[config.mk]
export PLATFORM = asap7
export DESIGN_NAME = avmm_wr_ack_expander_mc_flat
export DESIGN_NICKNAME = d
export VERILOG_FILES = /design/src/rtl/avmm_wr_ack_pkg.sv /design/src/rtl/avmm_wr_ack_expander_mc_if.sv /design/src/rtl/avmm_wr_ack_chan.sv /design/src/rtl/avmm_wr_ack_expander_mc.sv /design/src/flat_wrapper.sv
export SDC_FILE = /design/constraint.sdc
export NUM_CORES = 2
export LEC_CHECK = 0
export BUFFER_PORTS_ARGS = -buffer_cell BUFx2_ASAP7_75t_R
export CORE_MARGIN = 3
export CORE_UTILIZATION = 55
export CORNER = BC
export CTS_CLUSTER_DIAMETER = 50
export DETAILED_ROUTE_END_ITERATION = 6
export PLACE_DENSITY_LB_ADDON = 0.12
export SLEW_MARGIN = 10
export SYNTH_ARGS = -nofsm -noshare
export SYNTH_HDL_FRONTEND = slang
export SYNTH_SLANG_ARGS = --single-unit
export TNS_END_PERCENT = 100
[constraint.sdc]
# times in ps, capacitances in fF
create_clock -name kernel_avmm_clk -period 600 [get_ports kernel_avmm_clk]
set_clock_uncertainty 10 [all_clocks]
set_input_delay 30 -clock kernel_avmm_clk [delete_from_list [all_inputs] [get_ports kernel_avmm_clk]]
set_output_delay 30 -clock kernel_avmm_clk [all_outputs]
set_load 5 [all_outputs]
[src/rtl/avmm_wr_ack_pkg.sv]
// rtl/avmm_wr_ack_pkg.sv - shared constants and FSM types for the multi-channel write-ack expander
package avmm_wr_ack_pkg;

  localparam int ERR_OVF       = 0;
  localparam int ERR_UNEXP_ACK = 1;
  localparam int ERR_ZERO_BC   = 2;
  localparam int ERR_W         = 3;
  localparam int STATS_W       = 32;

  typedef enum logic {
    TRK_IDLE,
    TRK_IN_BURST
  } trk_state_t;

  typedef enum logic {
    EXP_IDLE,
    EXP_RUN
  } exp_state_t;

endpackage

[src/rtl/avmm_wr_ack_expander_mc_if.sv]
// rtl/avmm_wr_ack_expander_mc_if.sv - per-channel write observation, burst ack and word ack bundle
interface avmm_wr_ack_expander_mc_if #(
  parameter int NUM_CH     = 4,
  parameter int BURSTCNT_W = 7,
  parameter int DEPTH      = 64
);
  import avmm_wr_ack_pkg::*;

  localparam int CNT_W = $clog2(DEPTH + 1);

  logic [NUM_CH-1:0]            kernel_avmm_wr;
  logic [NUM_CH-1:0]            kernel_avmm_waitreq;
  logic [NUM_CH*BURSTCNT_W-1:0] kernel_avmm_burstcnt;
  logic [NUM_CH-1:0]            burst_ack;
  logic [NUM_CH-1:0]            word_ack;
  logic [NUM_CH-1:0]            wr_stall;
  logic [NUM_CH*CNT_W-1:0]      outstanding_bursts;
  logic [NUM_CH*ERR_W-1:0]      err_flags;
  logic [NUM_CH*STATS_W-1:0]    stats_words;

  modport master (
    output kernel_avmm_wr, kernel_avmm_waitreq, kernel_avmm_burstcnt, burst_ack,
    input  word_ack, wr_stall, outstanding_bursts, err_flags, stats_words
  );

  modport slave (
    input  kernel_avmm_wr, kernel_avmm_waitreq, kernel_avmm_burstcnt, burst_ack,
    output word_ack, wr_stall, outstanding_bursts, err_flags, stats_words
  );

endinterface

[src/rtl/avmm_wr_ack_chan.sv]
// rtl/avmm_wr_ack_chan.sv - one channel: burst tracker, burstcount FIFO, pending acks, word expander.
// Optional acked-word statistics under AVMM_WR_ACK_MC_STATS_EN.
module avmm_wr_ack_chan
  import avmm_wr_ack_pkg::*;
#(
  parameter int  BURSTCNT_W = 7,
  parameter int  DEPTH      = 64,
  localparam int CNT_W      = $clog2(DEPTH + 1)
) (
  input  logic                  clk,
  input  logic                  rst,
  input  logic                  wr,
  input  logic                  waitreq,
  input  logic [BURSTCNT_W-1:0] burstcnt,
  input  logic                  burst_ack,
  output logic                  word_ack,
  output logic                  wr_stall,
  output logic [CNT_W-1:0]      outstanding,
  output logic [ERR_W-1:0]      err,
  output logic [STATS_W-1:0]    stats_words
);

  localparam int PTR_W = $clog2(DEPTH);

  trk_state_t            trk_state, trk_next;
  exp_state_t            exp_state, exp_next;
  logic [BURSTCNT_W-1:0] beats_left, beats_left_next;
  logic [BURSTCNT_W-1:0] words_left, words_left_next;
  logic [BURSTCNT_W-1:0] mem [DEPTH];
  logic [BURSTCNT_W-1:0] head;
  logic [PTR_W-1:0]      wr_ptr, rd_ptr;
  logic [CNT_W-1:0]      count, pending, pend_next;
  logic [CNT_W:0]        count_nx_w, pend_raw;
  logic                  beat, full, enq, pop, pop_ok, unexp;
  logic [ERR_W-1:0]      err_set;

  assign beat        = wr & ~waitreq;
  assign full        = (count == CNT_W'(DEPTH));
  assign wr_stall    = full;
  assign outstanding = count;
  assign head        = mem[rd_ptr];

  always_comb begin
    trk_next        = trk_state;
    beats_left_next = beats_left;
    enq             = 1'b0;
    err_set         = '0;
    if (beat) begin
      case (trk_state)
        TRK_IDLE: begin
          if (burstcnt == '0) begin
            err_set[ERR_ZERO_BC] = 1'b1;
          end else begin
            enq                  = ~full;
            err_set[ERR_OVF]     = full;
            // A dropped burst still has its tail beats tracked.
            if (burstcnt != BURSTCNT_W'(1)) begin
              beats_left_next = burstcnt - BURSTCNT_W'(1);
              trk_next        = TRK_IN_BURST;
            end
          end
        end
        TRK_IN_BURST: begin
          beats_left_next = beats_left - BURSTCNT_W'(1);
          if (beats_left == BURSTCNT_W'(1)) begin
            trk_next = TRK_IDLE;
          end
        end
        default: trk_next = TRK_IDLE;
      endcase
    end
    err_set[ERR_UNEXP_ACK] = unexp;
  end

  // An ack arriving this cycle may start the pop directly, giving one-cycle ack-to-word latency.
  assign pop_ok = ((pending != '0) || burst_ack) && (count != '0);

  always_comb begin
    exp_next        = exp_state;
    words_left_next = words_left;
    pop             = 1'b0;
    word_ack        = 1'b0;
    case (exp_state)
      EXP_IDLE: begin
        if (pop_ok) begin
          pop             = 1'b1;
          words_left_next = head;
          exp_next        = EXP_RUN;
        end
      end
      EXP_RUN: begin
        word_ack = 1'b1;
        if (words_left == BURSTCNT_W'(1)) begin
          if (pop_ok) begin
            pop             = 1'b1;
            words_left_next = head;
          end else begin
            words_left_next = '0;
            exp_next        = EXP_IDLE;
          end
        end else begin
          words_left_next = words_left - BURSTCNT_W'(1);
        end
      end
      default: exp_next = EXP_IDLE;
    endcase
  end

  always_comb begin
    count_nx_w = {1'b0, count} + (CNT_W+1)'(enq) - (CNT_W+1)'(pop);
    pend_raw   = {1'b0, pending} + (CNT_W+1)'(burst_ack) - (CNT_W+1)'(pop);
    unexp      = burst_ack && (pend_raw > count_nx_w);
    pend_next  = unexp ? (pending - CNT_W'(pop)) : pend_raw[CNT_W-1:0];
  end

  always_ff @(posedge clk) begin
    if (enq) begin
      mem[wr_ptr] <= burstcnt;
    end
  end

  always_ff @(posedge clk or posedge rst) begin
    if (rst) begin
      trk_state  <= TRK_IDLE;
      exp_state  <= EXP_IDLE;
      beats_left <= '0;
      words_left <= '0;
      wr_ptr     <= '0;
      rd_ptr     <= '0;
      count      <= '0;
      pending    <= '0;
      err        <= '0;
    end else begin
      trk_state  <= trk_next;
      exp_state  <= exp_next;
      beats_left <= beats_left_next;
      words_left <= words_left_next;
      wr_ptr     <= wr_ptr + PTR_W'(enq);
      rd_ptr     <= rd_ptr + PTR_W'(pop);
      count      <= count_nx_w[CNT_W-1:0];
      pending    <= pend_next;
      err        <= err | err_set;
    end
  end

`ifdef AVMM_WR_ACK_MC_STATS_EN
  always_ff @(posedge clk or posedge rst) begin
    if (rst) begin
      stats_words <= '0;
    end else if (word_ack && (stats_words != '1)) begin
      stats_words <= stats_words + STATS_W'(1);
    end
  end
`else
  assign stats_words = '0;
`endif

endmodule

[src/rtl/avmm_wr_ack_expander_mc.sv]
// rtl/avmm_wr_ack_expander_mc.sv - NUM_CH independent per-burst to per-word write-ack expanders.
// Statistics counters enabled by AVMM_WR_ACK_MC_STATS_EN.
module avmm_wr_ack_expander_mc
  import avmm_wr_ack_pkg::*;
#(
  parameter int NUM_CH     = 4,
  parameter int BURSTCNT_W = 7,
  parameter int DEPTH      = 64
) (
  input logic                         kernel_avmm_clk,
  input logic                         kernel_avmm_reset,
  avmm_wr_ack_expander_mc_if.slave    bus
);

  localparam int CNT_W = $clog2(DEPTH + 1);

  logic [1:0] rst_pipe;
  logic       rst_sync;

  // Assert immediately, release two clocks after the external reset drops.
  always_ff @(posedge kernel_avmm_clk or posedge kernel_avmm_reset) begin
    if (kernel_avmm_reset) begin
      rst_pipe <= 2'b11;
    end else begin
      rst_pipe <= {rst_pipe[0], 1'b0};
    end
  end

  assign rst_sync = rst_pipe[1];

  for (genvar c = 0; c < NUM_CH; c++) begin : g_chan
    avmm_wr_ack_chan #(
      .BURSTCNT_W (BURSTCNT_W),
      .DEPTH      (DEPTH)
    ) u_chan (
      .clk         (kernel_avmm_clk),
      .rst         (rst_sync),
      .wr          (bus.kernel_avmm_wr[c]),
      .waitreq     (bus.kernel_avmm_waitreq[c]),
      .burstcnt    (bus.kernel_avmm_burstcnt[c*BURSTCNT_W +: BURSTCNT_W]),
      .burst_ack   (bus.burst_ack[c]),
      .word_ack    (bus.word_ack[c]),
      .wr_stall    (bus.wr_stall[c]),
      .outstanding (bus.outstanding_bursts[c*CNT_W +: CNT_W]),
      .err         (bus.err_flags[c*ERR_W +: ERR_W]),
      .stats_words (bus.stats_words[c*STATS_W +: STATS_W])
    );
  end

endmodule

[src/flat_wrapper.sv]
// flat-port wrapper written by rule: the top's interface ports become plain ports
module avmm_wr_ack_expander_mc_flat import avmm_wr_ack_pkg::*;
#(
  parameter int NUM_CH     = 4,
  parameter int BURSTCNT_W = 7,
  parameter int DEPTH      = 64
)
  (kernel_avmm_clk, kernel_avmm_reset, bus_kernel_avmm_wr, bus_kernel_avmm_waitreq, bus_kernel_avmm_burstcnt, bus_burst_ack, bus_word_ack, bus_wr_stall, bus_outstanding_bursts, bus_err_flags, bus_stats_words);
  avmm_wr_ack_expander_mc_if #(.NUM_CH(NUM_CH), .BURSTCNT_W(BURSTCNT_W), .DEPTH(DEPTH)) bus_i ();
  input logic kernel_avmm_clk;
  input logic kernel_avmm_reset;
  input wire logic [$bits(bus_i.kernel_avmm_wr)-1:0] bus_kernel_avmm_wr;
  input wire logic [$bits(bus_i.kernel_avmm_waitreq)-1:0] bus_kernel_avmm_waitreq;
  input wire logic [$bits(bus_i.kernel_avmm_burstcnt)-1:0] bus_kernel_avmm_burstcnt;
  input wire logic [$bits(bus_i.burst_ack)-1:0] bus_burst_ack;
  output wire logic [$bits(bus_i.word_ack)-1:0] bus_word_ack;
  output wire logic [$bits(bus_i.wr_stall)-1:0] bus_wr_stall;
  output wire logic [$bits(bus_i.outstanding_bursts)-1:0] bus_outstanding_bursts;
  output wire logic [$bits(bus_i.err_flags)-1:0] bus_err_flags;
  output wire logic [$bits(bus_i.stats_words)-1:0] bus_stats_words;
  assign bus_i.kernel_avmm_wr = bus_kernel_avmm_wr;
  assign bus_i.kernel_avmm_waitreq = bus_kernel_avmm_waitreq;
  assign bus_i.kernel_avmm_burstcnt = bus_kernel_avmm_burstcnt;
  assign bus_i.burst_ack = bus_burst_ack;
  assign bus_word_ack = bus_i.word_ack;
  assign bus_wr_stall = bus_i.wr_stall;
  assign bus_outstanding_bursts = bus_i.outstanding_bursts;
  assign bus_err_flags = bus_i.err_flags;
  assign bus_stats_words = bus_i.stats_words;
  avmm_wr_ack_expander_mc #(.NUM_CH(NUM_CH), .BURSTCNT_W(BURSTCNT_W), .DEPTH(DEPTH)) u_core (.kernel_avmm_clk(kernel_avmm_clk), .kernel_avmm_reset(kernel_avmm_reset), .bus(bus_i));
endmodule
# Word level (Yosys, flattened, before mapping)
# Memory sizes are Yosys's and may differ from the RTL's.
# Cells that the tools add are included.
# word_totals
out_inout_bits	176
memories	4
ramBits	1792
register_bits	182
word_cells	281
inputBits	42
# classes
muxes	116
addsub	40
n_reduce_logical	28
n_eq_ne	28
n_bitwise	24
n_lt_le_gt_ge	4
# memory_table
memory	words	width	read_ports	rd_clocked_by_memory_dff	write_ports	line	source
u_core.g_chan[0].u_chan.mem	64	7	1	0	1	avmm_wr_ack_chan.sv:29	logic [BURSTCNT_W-1:0] mem [DEPTH];
u_core.g_chan[1].u_chan.mem	64	7	1	0	1	avmm_wr_ack_chan.sv:29	
u_core.g_chan[2].u_chan.mem	64	7	1	0	1	avmm_wr_ack_chan.sv:29	
u_core.g_chan[3].u_chan.mem	64	7	1	0	1	avmm_wr_ack_chan.sv:29	
# ops
cell	n
$mux 7	24
$pmux 7 s2	8
$sub 7x1->7 const B	12
$mux 1	72
$add 7x1->8	8
$sub 8x1->8	8
$eq 7x1->1 const B	8
$reduce_bool 7->1	8
$add 6x1->6	8
$gt 8x8->1	4
$eq 7x7->1 const B	4
$logic_not 7->1	4
$ne 7x1->1 const B	4
$sub 7x1->7	4
$ne 2x2->1 const B	12
$pmux 1 s2	12
$not 1->1	16
$or 3x3->3	4
$reduce_and 3->1	4
$logic_and 1x1->1	8
$and 1x1->1	4
$logic_or 1x1->1	4

# Longest topological paths before layout
# logic_depth
word_depth	10
depth_mapped	21
mapped_depth_nobuf	18

# By module
# A second synthesis with hierarchy kept.
# unflattened
hier_cells	11783
area_unflattened_um2	1441.933
# by_module_without_submodules
mod	cells_per_inst	seq_area_each_um2	area_each_um2	n_inst
avmm_wr_ack_chan at u_core.g_chan[1].u_chan ...	2951	147.695	361.059	2
avmm_wr_ack_chan at u_core.g_chan[3].u_chan	2944	147.695	360.184	1
avmm_wr_ack_chan at u_core.g_chan[0].u_chan	2930	147.695	358.566	1
avmm_wr_ack_expander_mc	7	0.758	1.064	1

# Worst setup path after synthesis
# Ideal clock, no wire load.
# synth_timing
path_type	flip-flop to flip-flop
start	reg u_core.g_chan[2].u_chan.pending[1]
end	reg u_core.g_chan[2].u_chan.pending[1]
setup_ps	14.7
n_path_buf	4
path_slack_ps	72.4
required_time_ps	575.3
path_stages_with_launch	22
synth_period_minus_slack_ps	527.6
t_arrival_ps	503.0
path_cell_list	DFFASRHQNx1 BUFx2 NAND2x1 OR5x1 AND3x1 BUFx2 BUFx2 XNOR2x2 AND2x2 FAx1 AND3x1 AO32x1 XNOR2x2 AND2x2 AND5x1 AO21x1 OA221x2 AND4x1 OR4x2 BUFx4f NAND2x1 OA21x2
# synth_between
elab_chain_len	10
word_cells_on_any_way	13
cone_classes	add/sub: 4; order compare: 1; mux: 4; reduce/logical: 4
# synth_lines
element	line	source
start: declaration	avmm_wr_ack_chan.sv:32	logic [CNT_W-1:0] count, pending, pend_next;
start signal: assignment	avmm_wr_ack_chan.sv:141	pending <= pend_next;
$reduce_bool 7->1	avmm_wr_ack_chan.sv:76	assign pop_ok = ((pending != '0) || burst_ack) && (count != '0);
$logic_or 1x1->1	avmm_wr_ack_chan.sv:76	
$logic_and 1x1->1	avmm_wr_ack_chan.sv:76	
$mux 1	avmm_wr_ack_chan.sv:85, avmm_wr_ack_chan.sv:94	
$mux 1	avmm_wr_ack_chan.sv:93	if (words_left == BURSTCNT_W'(1)) begin
$pmux 1 s2	avmm_wr_ack_chan.sv:83	case (exp_state)
$sub 8x1->8 (on tied branches)	avmm_wr_ack_chan.sv:111, avmm_wr_ack_chan.sv:110	
$gt 8x8->1	avmm_wr_ack_chan.sv:112	unexp = burst_ack && (pend_raw > count_nx_w);
$logic_and 1x1->1	avmm_wr_ack_chan.sv:112	
$mux 7 *	avmm_wr_ack_chan.sv:113	pend_next = unexp ? (pending - CNT_W'(pop)) : pend_raw[CNT_W-1:0];
via u_core.g_chan[2].u_chan.pend_next[1]	avmm_wr_ack_chan.sv:32	
# Mark *: on every way through the listed nets, which the timed path passes. The rest lies on a longest branch.
# A chain may end at the register's enable or synchronous reset.

# Final worst setup path
# layout_timing
start	reg u_core.g_chan[2].u_chan.count[2]
end	reg u_core.g_chan[2].u_chan.pending[0]
# layout_between
elab_chain_len	10
word_cells_on_any_way	17
cone_classes	add/sub: 4; order compare: 1; eq/ne: 1; mux: 7; bitwise: 1; reduce/logical: 3
# layout_lines
element	line	source
start: declaration	avmm_wr_ack_chan.sv:32	
start signal: assignment	avmm_wr_ack_chan.sv:140	count <= count_nx_w[CNT_W-1:0];
$eq 7x7->1	avmm_wr_ack_chan.sv:38	assign full = (count == CNT_W'(DEPTH));
$not 1->1	avmm_wr_ack_chan.sv:54	enq = ~full;
$mux 1	avmm_wr_ack_chan.sv:51	if (burstcnt == '0) begin
$mux 1	avmm_wr_ack_chan.sv:49	case (trk_state)
$mux 1	avmm_wr_ack_chan.sv:48	if (beat) begin
$add 7x1->8	avmm_wr_ack_chan.sv:110	count_nx_w = {1'b0, count} + (CNT_W+1)'(enq) - (CNT_W+1)'(pop);
$sub 8x1->8	avmm_wr_ack_chan.sv:110	
$gt 8x8->1	avmm_wr_ack_chan.sv:112	
$logic_and 1x1->1	avmm_wr_ack_chan.sv:112	
$mux 7 *	avmm_wr_ack_chan.sv:113	
via u_core.g_chan[2].u_chan.pend_next[0]	avmm_wr_ack_chan.sv:32	
# Marks and branches as above.

==> flow_metrics.py <==
metrics = {
    "grt": {
        "grt_pass1_wl_mm": 46.68,
        "overflow": 0,
        "grt_max_degree": 143,
        "grt_pass1_vias": 83540,
        "grt_usage": 0.1101,
    },
    "drt": {
        "via_per_inst": 8.208,
        "vias": 95370,
        "m3_length_mm": 14.97,
        "drc": 0,
        "firstDrtPassIters": 4,
        "drtAntennaViolNets": 0,
        "wl_m4_mm": 2.738,
        "drt_wl_total_mm": 30.92,
        "wire_per_inst_um": 2.661,
        "drtIter0Drc": 2182,
        "wirelength_m2_mm": 12.60,
    },
    "placed_design": {
        "hpwl_mm": 18.45,
        "routabilityCongestion": 0.5798,
        "place_inst": 11250,
        "dpl_cell_area_um2": 1382,
        "portBuffers": 89,
    },
    "critical_path": {
        "cp-end-kind": "flip-flop",
        "worst_setup_path_start_kind": "flip-flop",
        "cp.arrival_ps": 622,
        "cp_max_fo": 14,
        "crit_type": "flip-flop to flip-flop",
        "cp_data_required_time_ps": 659,
    },
    "clock_network": {
        "numCtsBuffers": 103,
        "cts_root_buf": "BUFx16f",
        "clock-sinks": 1974,
        "htree_levels": 3,
        "clk_pin_slew_ps": 19,
        "cts_tree": "built",
        "cts_setup_buffers": 0,
        "clock_latency_ps": 88,
        "clock_path_buffers": 3,
    },
    "floorplan": {
        "die_h_um": 56.74,
        "floorplan.initialDensity": 0.5530,
        "die_w_um": 56.74,
        "dieArea_um2": 3219,
        "io_pins": 218,
        "rows": 187,
        "core_region_area_um2": 2560,
    },
    "sta": {
        "whs_ps": 14.59,
        "worst_pin_slew_ps": 380.8,
        "fin_crit_ps": 562.5,
        "rsz0062_at_grt": "no",
        "setup_violations": 0,
        "slew_headroom": -0.1901,
        "fin_tns_setup_ps": 0,
        "drv_slew": 68,
        "fmax_mhz": 1778,
        "timing.final.crit_share": 0.9376,
        "hold_viol_final": 0,
    },
    "power_and_ir_drop": {
        "p_int_mw": 13.98,
        "p_sw_mw": 5.541,
        "peakVddDrop_mv": 5.175,
        "leakage_nw": 970.0,
        "power_frac_seq": 0.466,
        "power_density_nw_per_um2": 13410,
        "combinationalPowerShare": 0.297,
        "pwr-share-clk": 0.237,
        "sw_frac_of_total": 0.2838,
    },
    "synth": {
        "ys.warnings.count": 1,
        "netlist_instances": 11280,
        "synth_comb_area_leader": "compound AO/OA/AOI/OAI gates",
        "ys_types": 56,
        "ys_seq_area_frac": 0.4178,
        "synth_seq_cells": 1974,
        "synthAdderAreaFrac": 0.001328,
        "syn_area_um2": 1416,
        "yosys_most_used_dff": "DFFHQNx1",
        "ys_async_sr_fraction": 0.09220,
        "synth_xor_xnor_area_share": 0.01838,
        "yosys.area_share.simple": 0.2430,
        "synth_compound_area_frac": 0.2479,
        "syn-mean-instance-area_um2": 0.1256,
    },
    "cells_and_area": {
        "diodes": 0,
        "drive_gt1_frac": 0.2165,
        "fin_util": 0.5685,
        "syn2layout_area_growth_pct": 2.805,
        "layout.nets": 11020,
        "postLayoutCellArea_um2": 1456,
        "final_cell_count_no_fill": 11620,
    },
    "run": {
        "drv_cap": 0,
    },
    "status": {
        "violations": "max-slew violations",
        "outcome": "finished with violations",
    },
    "worst_hold_path": {
        "min_path_type": "primary input to flip-flop",
    },
}
-- what timing repair did --
action,CTS,global route
hold buffers,182,0
endpoints found under the hold margin,680,0
resized for setup,0,0
-- final timing paths --
path	slack, ps	startpoint	end	cells after the start
worst max-delay path	37	u_core.g_chan[2].u_chan.outstanding[2]	u_core.g_chan[2].u_chan.pending[0]	19
worst min-delay path	15	bus_kernel_avmm_burstcnt[10]	u_core.g_chan[1].u_chan.mem[30][3]	4
worst max register to register	37	u_core.g_chan[2].u_chan.outstanding[2]	u_core.g_chan[2].u_chan.pending[0]	19
worst min register to register	18	u_core.rst_pipe[0]	u_core.rst_pipe[1]	1
max in group asynchronous	388	u_core.rst_pipe[1]	u_core.g_chan[0].u_chan.pending[5]	2
min in group asynchronous	26	kernel_avmm_reset	u_core.rst_pipe[0]	10
-- sequential cells by signal, summed over array words and instances, names as in the netlist --
name	cells
u_core.g_chan.u_chan.beats_left	28
u_core.g_chan.u_chan.err	12
u_core.g_chan.u_chan.exp_state	4
u_core.g_chan.u_chan.mem	1792
u_core.g_chan.u_chan.outstanding	28
u_core.g_chan.u_chan.pending	28
u_core.g_chan.u_chan.rd_ptr	24
u_core.g_chan.u_chan.trk_state	4
u_core.g_chan.u_chan.words_left	28
u_core.g_chan.u_chan.wr_ptr	24
u_core.rst_pipe	2
-- worst max-delay path, cell delays in order (launching register included) --
cell and delay, ps:
DFFASRHQNx1 69, AND4x1 28, NAND3x1 25, AND3x1 38
XNOR2x2 31, AND2x2 17, FAx1 31, NOR3x1 25
AO32x1 34, XNOR2x2 25, AND2x2 17, AND5x1 18
AO21x1 17, OA221x2 25, AND4x1 13, OR4x2 53
NAND2x1 14, BUFx2 15, XNOR2x2 20, BUFx2 12
-- through the flow --
step                power (mW)  setup slack (ps)
floorplan                14.57             72.38
global placement         14.90             73.81
detailed placement       14.97             70.98
CTS                      19.53             46.17
global route             20.03             28.75
finish                   19.52             37.47
-- power by group through the flow --
stage / Sequential, mW / Clock (mW) / Combinational [mW]
2_1_floorplan: 8.97 / 0 / 5.60
4_1_cts: 9.10 / 4.66 / 5.78
5_1_grt: 9.19 / 4.79 / 6.05
6_report: 9.10 / 4.63 / 5.80
3_5_place_dp: 9.27 / 0 / 5.70
3_3_place_gp: 9.25 / 0 / 5.66
-- cell families (layout without fill, tap and decap cells) --
logic type / count (synthesis) / in the layout
flip-flops: 1974 / 1974
XOR/XNOR: 162 / 162
buffers and inverters: 1561 / 1031
other: 2 / 311
adder cells (fa/ha/maj): 11 / 11
AND/OR/NAND/NOR: 3871 / 3871
AO/OA/AOI/OAI: 3696 / 3696
-- layout make-up --
class,instances,area (µm²)
fill,13060,1105
multi-input combinational,7740,723.0
tap,563,16.42
inverter,464,20.59
clock inverter,33,3.412
sequential,1974,591.5
timing repair buffer,379,31.54
tie,311,13.60
clock buffer,155,55.42
-- cell usage in the layout, fill, tap and decap left out, drive strengths merged, types with 13 or more instances in the layout --
| cell | netlist | routed |
|---|---|---|
| AND5 | 13 | 13 |
| DFFASRHQN | 182 | 182 |
| AO221 | 13 | 13 |
| BUF | 1097 | 534 |
| OR2 | 198 | 198 |
| AND4 | 79 | 79 |
| INV | 464 | 495 |
| AND2 | 685 | 685 |
| TIELO | 1 | 129 |
| OR5 | 22 | 22 |
| AO32 | 26 | 26 |
| OA211 | 585 | 585 |
| OAI21 | 43 | 43 |
| OR4 | 30 | 30 |
| AO21 | 2789 | 2789 |
| AOI21 | 45 | 45 |
| XOR2 | 35 | 35 |
| TIEHI | 1 | 182 |
| NAND3 | 26 | 26 |
| NAND2 | 443 | 443 |
| NOR2 | 1833 | 1833 |
| XNOR2 | 127 | 127 |
| AND3 | 200 | 200 |
| OA21 | 142 | 142 |
| DFFHQN | 1792 | 1792 |
| OR3 | 335 | 335 |
-- cell usage after synthesis (5+ instances only) --
cell type    instances  area (µm²)
AO21x1            2785       243.6
NOR2x1            1833       160.4
DFFHQNx1          1792       522.5
BUFx2             1071       78.08
AND2x2             685       59.92
OA211x2            585       68.23
INVx1              457       19.99
NAND2x1            442       38.67
OR3x1              333       29.13
AND3x1             198       17.32
OR2x2              198       17.32
DFFASRHQNx1        182       68.99
OA21x2             142       14.49
XNOR2x2            124       19.89
AND4x1              78       7.961
AOI21x1             45       5.249
OAI21x1             43       5.016
XOR2x2              35       5.613
OR4x1               28       2.858
AO32x1              26       3.033
NAND3x1             26       4.170
OR5x1               22       2.566
BUFx3               17       1.487
AO221x1             13       1.895
AND5x1              12       1.400
OAI22x1             10       1.458
NOR3x1               7       1.123
AO22x1               6      0.7873
AOI211x1             6       1.050
FAx1                 6       1.225
INVx2                6      0.3499
OA22x2               6      0.8748
BUFx6f               5      0.7290
MAJx2                5      0.6561
OA31x2               5       1.094
-- layer usage --
layer / vias up / share of wire / GRT usage
M7: - / 0 / 0
M6: 0 / 0 / 0
M5: 2 / 0.019 / 0.01387
M4: 414 / 0.089 / 0.01529
M3: 5153 / 0.48 / 0.2256
M2: 53060 / 0.41 / 0.2781
M1: 36740 / - / -
No activity file was read; power rests on OpenSTA's default activity.
